`config.mk`:
```
export PLATFORM = asap7
export DESIGN_NAME = muon_decay_timer_flat
export DESIGN_NICKNAME = d
export VERILOG_FILES = /design/src/rtl/muon_decay_timer_pkg.sv /design/src/rtl/muon_decay_timer_if.sv /design/src/rtl/muon_decay_timer_event_fifo.sv /design/src/rtl/muon_decay_timer.sv /design/src/flat_wrapper.sv
export SDC_FILE = /design/constraint.sdc
export NUM_CORES = 1
export LEC_CHECK = 0
export ABC_AREA = 1
export BUFFER_PORTS_ARGS = -buffer_cell BUFx2_ASAP7_75t_R
export CAP_MARGIN = 5
export CORE_ASPECT_RATIO = 1.75
export CORE_MARGIN = 1.5
export CORE_UTILIZATION = 25
export CORNER = BC
export CTS_CLUSTER_SIZE = 20
export DETAILED_ROUTE_END_ITERATION = 8
export HOLD_SLACK_MARGIN = 15.0
export PLACE_DENSITY_LB_ADDON = 0.25
export SYNTH_ARGS = -nofsm -noshare
export SYNTH_HDL_FRONTEND = slang
export SYNTH_SLANG_ARGS = --single-unit
```
`constraint.sdc`:
```
# times in ps, capacitances in fF
create_clock -name adc_clk -period 600 [get_ports adc_clk]
set_input_delay 30 -clock adc_clk [delete_from_list [all_inputs] [get_ports adc_clk]]
set_output_delay 30 -clock adc_clk [all_outputs]
set_load 2 [all_outputs]
```
`src/rtl/muon_decay_timer_pkg.sv`:
```
// Shared types for the muon decay timer: ADC sample width, FSM states, FIFO entry record.
// The entry's dt field is DT_W_DEF bits wide; the top casts its counter into it.
package muon_pkg;
    localparam int ADC_W    = 14;
    localparam int DT_W_DEF = 16;

    typedef logic [ADC_W-1:0] adc_t;

    typedef enum logic {
        ST_IDLE  = 1'b0,
        ST_ARMED = 1'b1
    } state_t;

    typedef struct packed {
        logic [DT_W_DEF-1:0] dt;
        adc_t                amp1;
        adc_t                amp2;
    } entry_t;
endpackage

```
`src/rtl/muon_decay_timer_if.sv`:
```
// Control, trigger/sample inputs and result-FIFO outputs of the decay timer.
// master drives stimulus and pops; slave is the timer itself.
interface muon_decay_timer_if import muon_pkg::*; #(
    parameter int DT_W = DT_W_DEF
) ();
    logic            enable;
    logic            trig_in;
    adc_t            adc_dat_in;
    logic [DT_W-1:0] holdoff;
    logic [DT_W-1:0] window;
    logic            rd_en;
    logic [DT_W-1:0] dt_out;
    adc_t            amp1_out;
    adc_t            amp2_out;
    logic            empty;
    logic            full;
    logic            overflow;
    logic [31:0]     n_timeout;
    logic            busy;

    modport master (
        output enable, trig_in, adc_dat_in, holdoff, window, rd_en,
        input  dt_out, amp1_out, amp2_out, empty, full, overflow, n_timeout, busy
    );

    modport slave (
        input  enable, trig_in, adc_dat_in, holdoff, window, rd_en,
        output dt_out, amp1_out, amp2_out, empty, full, overflow, n_timeout, busy
    );
endinterface

```
`src/rtl/muon_decay_timer_event_fifo.sv`:
```
// First-word fall-through FIFO; a write appears at the head one cycle after its edge.
// A write when full is dropped (o_drop) unless a pop happens on the same edge.
module event_fifo #(
    parameter int W  = 44,
    parameter int AW = 3
) (
    input  logic         i_clk,
    input  logic         i_rst_n,
    input  logic         i_wr_en,
    input  logic [W-1:0] i_wr_dat,
    input  logic         i_rd_en,
    output logic [W-1:0] o_rd_dat,
    output logic         o_empty,
    output logic         o_full,
    output logic         o_drop
);
    localparam int         DEPTH    = 1 << AW;
    localparam logic [AW:0] FULL_CNT = DEPTH[AW:0];

    logic [W-1:0]  r_mem [DEPTH];
    logic [AW-1:0] r_wr_ptr;
    logic [AW-1:0] r_rd_ptr;
    logic [AW:0]   r_count;
    logic          w_pop;
    logic          w_push;

    assign o_empty  = (r_count == '0);
    assign o_full   = (r_count == FULL_CNT);
    assign w_pop    = i_rd_en & ~o_empty;
    assign w_push   = i_wr_en & (~o_full | w_pop);
    assign o_drop   = i_wr_en & o_full & ~w_pop;
    // Head is forced to zero while empty so stale storage never leaks out.
    assign o_rd_dat = o_empty ? '0 : r_mem[r_rd_ptr];

    always_ff @(posedge i_clk) begin
        if (w_push) begin
            r_mem[r_wr_ptr] <= i_wr_dat;
        end
    end

    always_ff @(posedge i_clk or negedge i_rst_n) begin
        if (!i_rst_n) begin
            r_wr_ptr <= '0;
            r_rd_ptr <= '0;
            r_count  <= '0;
        end else begin
            if (w_push) begin
                r_wr_ptr <= r_wr_ptr + 1'b1;
            end
            if (w_pop) begin
                r_rd_ptr <= r_rd_ptr + 1'b1;
            end
            case ({w_push, w_pop})
                2'b10:   r_count <= r_count + 1'b1;
                2'b01:   r_count <= r_count - 1'b1;
                default: r_count <= r_count;
            endcase
        end
    end
endmodule

```
`src/rtl/muon_decay_timer.sv`:
```
// Measures cycles between two trigger rising edges and queues {dt, amp1, amp2} results.
// Result visible one cycle after the second edge; a full FIFO drops results (sticky overflow).
module muon_decay_timer import muon_pkg::*; #(
    parameter int DT_W    = DT_W_DEF,
    parameter int FIFO_AW = 3
) (
    input  logic               adc_clk,
    input  logic               adc_rstn,
    muon_decay_timer_if.slave  bus
);
    state_t          r_state;
    state_t          w_state_nxt;
    logic            r_trig_d;
    logic [DT_W-1:0] r_cnt;
    logic [DT_W-1:0] w_cnt_nxt;
    adc_t            r_amp1;
    adc_t            w_amp1_nxt;
    logic            r_overflow;
    logic [31:0]     r_n_timeout;
    logic            w_rise;
    logic            w_push;
    logic            w_timeout;
    logic            w_drop;
    logic            w_empty;
    logic            w_full;
    entry_t          w_push_dat;
    entry_t          w_head;

    assign w_rise = bus.trig_in & ~r_trig_d;

    always_comb begin
        w_state_nxt = r_state;
        w_cnt_nxt   = r_cnt;
        w_amp1_nxt  = r_amp1;
        w_push      = 1'b0;
        w_timeout   = 1'b0;
        case (r_state)
            ST_IDLE: begin
                if (bus.enable && w_rise) begin
                    w_state_nxt = ST_ARMED;
                    w_cnt_nxt   = DT_W'(1);
                    w_amp1_nxt  = bus.adc_dat_in;
                end
            end
            ST_ARMED: begin
                if (!bus.enable) begin
                    w_state_nxt = ST_IDLE;
                end else if (w_rise && (r_cnt >= bus.holdoff)) begin
                    w_push      = 1'b1;
                    w_state_nxt = ST_IDLE;
                end else if ((r_cnt == bus.window) || (r_cnt == '1)) begin
                    // Saturated count also ends the event, covering window == 0.
                    w_timeout   = 1'b1;
                    w_state_nxt = ST_IDLE;
                end else begin
                    w_cnt_nxt = r_cnt + 1'b1;
                end
            end
            default: w_state_nxt = ST_IDLE;
        endcase
    end

    always_comb begin
        w_push_dat      = '0;
        w_push_dat.dt   = DT_W_DEF'(r_cnt);
        w_push_dat.amp1 = r_amp1;
        w_push_dat.amp2 = bus.adc_dat_in;
    end

    always_ff @(posedge adc_clk or negedge adc_rstn) begin
        if (!adc_rstn) begin
            r_state     <= ST_IDLE;
            r_trig_d    <= 1'b1;
            r_cnt       <= '0;
            r_amp1      <= '0;
            r_overflow  <= 1'b0;
            r_n_timeout <= '0;
        end else begin
            r_state  <= w_state_nxt;
            r_trig_d <= bus.trig_in;
            r_cnt    <= w_cnt_nxt;
            r_amp1   <= w_amp1_nxt;
            if (w_drop) begin
                r_overflow <= 1'b1;
            end
            if (w_timeout && (r_n_timeout != '1)) begin
                r_n_timeout <= r_n_timeout + 32'd1;
            end
        end
    end

    event_fifo #(
        .W  ($bits(entry_t)),
        .AW (FIFO_AW)
    ) u_fifo (
        .i_clk    (adc_clk),
        .i_rst_n  (adc_rstn),
        .i_wr_en  (w_push),
        .i_wr_dat (w_push_dat),
        .i_rd_en  (bus.rd_en),
        .o_rd_dat (w_head),
        .o_empty  (w_empty),
        .o_full   (w_full),
        .o_drop   (w_drop)
    );

    assign bus.dt_out    = DT_W'(w_head.dt);
    assign bus.amp1_out  = w_head.amp1;
    assign bus.amp2_out  = w_head.amp2;
    assign bus.empty     = w_empty;
    assign bus.full      = w_full;
    assign bus.overflow  = r_overflow;
    assign bus.n_timeout = r_n_timeout;
    assign bus.busy      = (r_state == ST_ARMED);
endmodule

```
`src/flat_wrapper.sv`:
```
// flat-port wrapper written by rule: the top's interface ports become plain ports
module muon_decay_timer_flat import muon_pkg::*;
#(
    parameter int DT_W    = DT_W_DEF,
    parameter int FIFO_AW = 3
)
  (adc_clk, adc_rstn, bus_enable, bus_trig_in, bus_adc_dat_in, bus_holdoff, bus_window, bus_rd_en, bus_dt_out, bus_amp1_out, bus_amp2_out, bus_empty, bus_full, bus_overflow, bus_n_timeout, bus_busy);
  muon_decay_timer_if #(.DT_W(DT_W)) bus_i ();
  input  logic adc_clk;
  input  logic adc_rstn;
  input wire logic [$bits(bus_i.enable)-1:0] bus_enable;
  input wire logic [$bits(bus_i.trig_in)-1:0] bus_trig_in;
  input wire logic [$bits(bus_i.adc_dat_in)-1:0] bus_adc_dat_in;
  input wire logic [$bits(bus_i.holdoff)-1:0] bus_holdoff;
  input wire logic [$bits(bus_i.window)-1:0] bus_window;
  input wire logic [$bits(bus_i.rd_en)-1:0] bus_rd_en;
  output wire logic [$bits(bus_i.dt_out)-1:0] bus_dt_out;
  output wire logic [$bits(bus_i.amp1_out)-1:0] bus_amp1_out;
  output wire logic [$bits(bus_i.amp2_out)-1:0] bus_amp2_out;
  output wire logic [$bits(bus_i.empty)-1:0] bus_empty;
  output wire logic [$bits(bus_i.full)-1:0] bus_full;
  output wire logic [$bits(bus_i.overflow)-1:0] bus_overflow;
  output wire logic [$bits(bus_i.n_timeout)-1:0] bus_n_timeout;
  output wire logic [$bits(bus_i.busy)-1:0] bus_busy;
  assign bus_i.enable = bus_enable;
  assign bus_i.trig_in = bus_trig_in;
  assign bus_i.adc_dat_in = bus_adc_dat_in;
  assign bus_i.holdoff = bus_holdoff;
  assign bus_i.window = bus_window;
  assign bus_i.rd_en = bus_rd_en;
  assign bus_dt_out = bus_i.dt_out;
  assign bus_amp1_out = bus_i.amp1_out;
  assign bus_amp2_out = bus_i.amp2_out;
  assign bus_empty = bus_i.empty;
  assign bus_full = bus_i.full;
  assign bus_overflow = bus_i.overflow;
  assign bus_n_timeout = bus_i.n_timeout;
  assign bus_busy = bus_i.busy;
  muon_decay_timer #(.DT_W(DT_W), .FIFO_AW(FIFO_AW)) u_core (.adc_clk(adc_clk), .adc_rstn(adc_rstn), .bus(bus_i));
endmodule
```
==> impl_metrics.toml, run 1 <==
[worst_hold_path]
hp-class = "in2async"

[worst_setup_path]
critical_path_required_ps = 651
cp_data_arrival_time_ps = 514
crit_family = "simple AND/OR/NAND/NOR gates"
crit_chain = "XOR2x2 -> NAND2x2 -> NOR2x1 -> NAND2x1 -> AOI21x1 -> OAI21x1 -> NOR2x2 -> NAND2x2 -> NOR2x2 -> NAND2x2 -> BUFx6f -> NAND2x1 -> OAI21x1"
slowest_delay_ps = 91
crit_buf_inv = 1
endpoint_kind = "flip-flop"
critPathSlowestCell = "DFFASRHQNx1"
startpoint_type = "flip-flop"
cpMostUsedCell = "NAND2x2"
crit_path_max_fanout = 62
critPathKind = "reg2reg"

[logic_synthesis]
synth-seq-cells = 427
synth.lib_cells_used.distinct = 34
syn_avg_cell_area_um2 = 0.131
yosys_warnings = 1
ys_seq_area_frac = 0.417
syn-instance-count = 2403
syn_area_um2 = 314

[final_layout]
final_area_um2 = 345
syn2layout_area_growth_pct = 9.88
drive_above_1_share = 0.173
nets = 2596
seqCellArea_um2 = 131
multiInputGateArea_um2 = 154
fill_cells = 5716
n_antenna_cell = 0
final_common_cell = "DFFHQNx1"
final_cell_mix = "DFFHQNx1, OAI21x1, AO21x1"

[place]
place_area_um2 = 328
hpwl_mm = 5.04
gp_congestion = 0.539
io_buffers = 130

[global_routing]
grt_max_degree = 74
grt_pass1_vias = 19200
grt_overflow = 0
grtUsageTotal = 0.0639
grt_pass1_wl_mm = 11.9

[detailed_routing]
drt-initial-drc-count = 415
firstDrtPassIters = 4
post-route-drc-count = 0
via_count = 20900
post_drt_via_cell_ratio = 7.01
ant_nets = 0
postRouteWirelength_mm = 8.10
detail_route.wl_per_cell_um = 2.71

[floorplan]
rows = 173
start_util = 0.251
die_w_um = 29.8
core_area_um2 = 1250
io_pins = 131
die_area_um2 = 1490
die_h_um = 49.9

[sta]
period_share = 0.771
period_needed_ps = 463
drv_slew = 0
tightest_slew_ps = 180
slew_headroom = 0.438
rsz0062_at_grt = "false"
hold_viol_final = 0
fin_worst_skew_ps = 7.66
setup_viol = 0
setup_tns_ps = 0
holdWs_ps = 20.8
fmax_mhz = 2160

[run_status]
outcome = "complete, no violations"

[clock_network]
clk_path_buf_depth = 3
cts.clk_slew.worst_paths_ps = 13
cts_resized = 0
cts_root_buf = "BUFx16f"
numClockSinks = 427
clk_latency_ps = 67
numCtsBuffers = 25
cts_htree_levels = 1
cts_tree = "done"

[run]
max-cap-violations = 0

[power]
p_leak_nw = 206
ir_worst_vdd_uv = 4580
p_per_area_nw_per_um2 = 9810
-- stage by stage --
stage,total power [W],cells,util,worst slack (ps)
3_5_place_dp,0.00244,2879,0.262,158
3_3_place_gp,0.00244,2878,0.262,158
2_1_floorplan,0.00212,2477,-,322
6_report,0.00339,2988,0.276,137
5_1_grt,0.00351,2988,0.276,126
4_1_cts,0.00344,2988,0.276,152
-- final timing paths --
check                      cells past startpoint                          to  slack (ps)                     start
min in group adc_clk                           6    u_core.bus.n_timeout[31]          25             bus_window[7]
max reg2reg                                   13  u_core.u_fifo.r_mem[6][28]         137           u_core.r_cnt[7]
max in group asynchronous                      5             u_core.r_trig_d         521                  adc_rstn
min                                            5    u_core.bus.n_timeout[11]          21                  adc_rstn
min reg2reg                                    1    u_core.bus.n_timeout[31]          38  u_core.bus.n_timeout[31]
max                                           13  u_core.u_fifo.r_mem[6][28]         137           u_core.r_cnt[7]
-- per-layer routing --
| layer | track usage | up-vias | wire length [um] |
|---|---|---|---|
| M7 | 0 | - | 0 |
| M6 | 0 | 0 | 0 |
| M5 | 0.00700 | 0 | 86 |
| M4 | 0.0146 | 72 | 511 |
| M3 | 0.142 | 733 | 4260 |
| M2 | 0.143 | 12100 | 3240 |
| M1 | - | 8082 | - |
-- cell families after synthesis --
logic type                 Yosys count  synth area share
AOI/OAI and AO/OA                  889             0.306
xor gates and xnor gates            66            0.0337
adders and majority gates            1          0.000649
buffers and inverters              509            0.0943
DFF                                427             0.417
other                                1          0.000139
and+or+nand+nor                    510             0.148
-- Yosys cell counts (all sizes together) --
| library cell | count | area share |
|---|---|---|
| AND2 | 22 | 0.0061 |
| AND3 | 24 | 0.0070 |
| AND4 | 5 | 0.0016 |
| AND5 | 1 | 0.00037 |
| AO21 | 343 | 0.095 |
| AO221 | 88 | 0.041 |
| AOI21 | 61 | 0.023 |
| BUF | 199 | 0.051 |
| DFFASRHQN | 75 | 0.090 |
| DFFHQN | 352 | 0.33 |
| FA | 1 | 0.00065 |
| INV | 310 | 0.043 |
| NAND2 | 261 | 0.075 |
| NAND3 | 6 | 0.0031 |
| NOR2 | 180 | 0.051 |
| NOR3 | 2 | 0.0010 |
| OA21 | 5 | 0.0016 |
| OA211 | 44 | 0.016 |
| OAI21 | 348 | 0.13 |
| OR2 | 1 | 0.00028 |
| OR3 | 2 | 0.00056 |
| OR4 | 5 | 0.0016 |
| OR5 | 1 | 0.00037 |
| TIEHI | 1 | 0.00014 |
| XNOR2 | 9 | 0.0046 |
| XOR2 | 57 | 0.029 |
-- flip-flops by register name, summed over array words and instances, names as in the netlist --
register	flops
u_core.u_fifo.r_mem	352
u_core.bus.n_timeout	32
u_core.r_cnt	16
u_core.r_amp1	14
u_core.u_fifo.r_count	4
u_core.u_fifo.r_rd_ptr	3
u_core.u_fifo.r_wr_ptr	3
u_core.bus.busy	1
u_core.bus.overflow	1
u_core.r_trig_d	1
-- final cells by class --
cell class                      count  share of cell area
Clock buffer                       38              0.0356
Inverter                          310              0.0394
Multi-Input combinational cell   1466               0.445
Sequential cell                   427               0.379
Tap cell                          433              0.0365
Tie cell                           75             0.00950
Timing Repair Buffer              239              0.0542
-- power by group --
| group | internal (W) | total (W) | leakage (nW) | switching [W] |
|---|---|---|---|---|
| combinational | 0.000561 | 0.00124 | 132 | 0.000677 |
| clock | 0.000604 | 0.000996 | 12.5 | 0.000391 |
| sequential | 0.00109 | 0.00115 | 61.6 | 0.0000664 |
| total | 0.00225 | 0.00339 | 206 | 0.00113 |
-- tightest hold or removal path, delay by kind of cell --
| kind | cells | cell delay [ps] |
|---|---|---|
| buffers and inverters | 5 | 84 |
-- timing repair --
action / in CTS / in global routing
setup buffers: 0 / 0
endpoints found under the hold margin: 148 / 0
endpoints found under the setup margin: 0 / 0
hold buffers: 71 / 0
No activity file was read; power rests on OpenSTA's default activity.
==> run 2: changes to the inputs <==
ABC_AREA = 0   (was 1)
clock period = 430 ps   (was 600 ps; I/O delays follow)
==> run 2 against run 1 <==
  * Wire length shrank 1.9%
  * Total power grew 44%
  * Clock skew grew 2.7 ps
  * Largest power group unchanged
==> impl_metrics.toml, run 2 <==
[worst_setup_path]
startpoint_type = "flip-flop"
crit_chain = "BUFx6f -> NAND2x1 -> OA211x2 -> OR3x1 -> AND3x1 -> BUFx2"
crit_path_max_fanout = 76
critPathSlowestCell = "DFFASRHQNx1"
critical_path_required_ps = 409
cp_data_arrival_time_ps = 360
reg2reg_slack_ps = 56
critPathKind = "reg2out"
slowest_delay_ps = 74
endpoint_kind = "primary output"

[power]
p_per_area_nw_per_um2 = 14400
ir_worst_vdd_uv = 6980
clkPwrFrac = 0.274
fin_total_pwr_w = 0.00488
pwr-share-seq = 0.334
p_int_w = 0.00327
p_leak_nw = 228
p_sw_w = 0.00161
switching_share = 0.330
power_frac_comb = 0.391

[logic_synthesis]
ys_seq_area_frac = 0.430
synth-seq-cells = 427
yosys_warnings = 1
yosys.area.top_type = "DFFHQNx1"
ys_async_sr_fraction = 0.176
yosys-top-cells-count = "DFFHQNx1, NAND2x1, INVx1"
syn_area_um2 = 305
syn-instance-count = 2349
synth.lib_cells_used.distinct = 38
synthTopCellsByArea = "DFFHQNx1, DFFASRHQNx1, NAND2x1, OA211x2, AO21x1"
syn_avg_cell_area_um2 = 0.130
synthFlopType = "DFFHQNx1"
synth_most_common_cell = "DFFHQNx1"
synth_top_area_share = 0.337

[place]
hpwl_mm = 5.28
post-place-ws_ps = 74.6
gp_congestion = 0.546
io_buffers = 130

[final_layout]
multiInputGateArea_um2 = 148
final_cell_mix = "DFFHQNx1, NAND2x1, INVx1"
fill_cells = 5333
largest_register_ffs = 352
final_common_cell = "DFFHQNx1"
largest-register = "u_core.u_fifo.r_mem"
n_antenna_cell = 0
drive_above_1_share = 0.352
seqCellArea_um2 = 131
nets = 2571
syn2layout_area_growth_pct = 11.1

[floorplan]
rows = 170
die_h_um = 49.2
die_w_um = 29.4
start_util = 0.252
core_area_um2 = 1210
die_area_um2 = 1440
io_pins = 131

[clock_network]
cts_tree = "done"
cts_resized = 0
clk_latency_ps = 70
numCtsBuffers = 25
cts_root_buf = "BUFx16f"
cts_htree_levels = 1
clk_path_buf_depth = 3
numClockSinks = 427
cts.clk_slew.worst_paths_ps = 14

[sta]
holdWs_ps = 24.4
setup_ws_ps = 48.2
setup_viol = 0
hold_viol_final = 0
fin_worst_skew_ps = 10.4
period_share = 0.888
slew_headroom = 0.288
setup_tns_ps = 0
rsz0062_at_grt = "false"
tightest_slew_ps = 228
drv_slew = 0
period_needed_ps = 382
fmax_mhz = 2620

[run_status]
outcome = "complete, no violations"

[detailed_routing]
postRouteWirelength_mm = 7.94
firstDrtPassIters = 4
ant_nets = 0
post_drt_via_cell_ratio = 7.05
drt-initial-drc-count = 418
detail_route.wl_per_cell_um = 2.69
via_count = 20800
post-route-drc-count = 0

[global_routing]
grt_max_degree = 84
grtUsageTotal = 0.0641
grt_pass1_wl_mm = 11.6
grt_pass1_vias = 19200
grt_overflow = 0

[worst_hold_path]
hp-class = "in2reg"

[run]
max-cap-violations = 0
[run 2: metal layers]
metal  vias up  track usage  routed length, um
M1        7965            -                  -
M2       11900        0.137               3000
M3         853        0.147               4280
M4          94       0.0135                546
M5           0      0.00930                123
M6           0            0                  0
M7           -            0                  0
[run 2: critical path, delay by kind of cell (launching register included)]
family,cells,cell delay [ps]
AO/OA/AOI/OAI,1,25
buffers and inverters,2,51
flip-flops,1,74
AND/OR/NAND/NOR,3,72
[run 2: worst paths after layout]
path / from / cells after the start / to
worst min register to register: u_core.u_fifo.r_mem[4][36] / 1 / u_core.u_fifo.r_mem[4][36]
max in group asynchronous: adc_rstn / 8 / u_core.r_cnt[14]
worst max-delay path: u_core.u_fifo.r_rd_ptr[0] / 6 / bus_amp1_out[11]
worst min-delay path: bus_adc_dat_in[9] / 5 / u_core.u_fifo.r_mem[2][9]
worst max register to register: u_core.r_cnt[1] / 9 / u_core.u_fifo.r_mem[5][11]
min in group asynchronous: adc_rstn / 8 / u_core.r_trig_d
[run 2: through the flow]
stage	util	instance area (um2)	cells
after floorplan	-	308	2423
after global placement	0.264	320	2828
after detailed placement	0.264	320	2828
after CTS	0.280	338	2954
after global routing	0.280	338	2954
final	0.280	338	2954
[run 2: layout make-up]
class / instances / share of cell area
Inverter: 238 / 0.0308
Multi-Input combinational cell: 1477 / 0.436
Clock buffer: 33 / 0.0335
Tie cell: 75 / 0.00970
Clock inverter: 3 / 0.00151
Timing Repair Buffer: 275 / 0.0637
Tap cell: 426 / 0.0367
Sequential cell: 427 / 0.388
[run 2: power by group through the flow]
stage / clock (W) / sequential (W) / combinational [W]
after floorplan: 0 / 0.00161 / 0.00156
after global placement: 0 / 0.00168 / 0.00192
after detailed placement: 0 / 0.00168 / 0.00193
after CTS: 0.00136 / 0.00163 / 0.00195
after global routing: 0.00140 / 0.00164 / 0.00203
final: 0.00134 / 0.00163 / 0.00191
[run 2: cell families (layout without fill, tap and decap cells)]
logic type	count (synthesis)	count (layout)	synth area share
AO/OA/AOI/OAI	648	648	0.227
AND/OR/NAND/NOR	771	771	0.227
adder cells (fa/ha/maj)	3	3	0.00153
buffers and inverters	444	549	0.0853
XOR/XNOR	55	55	0.0290
other	1	75	0.000144
flip-flops	427	427	0.430
[run 2: repair_timing]
action	in CTS	in global routing
endpoints found under the hold margin	191	0
setup buffers	0	0
hold buffers	90	0
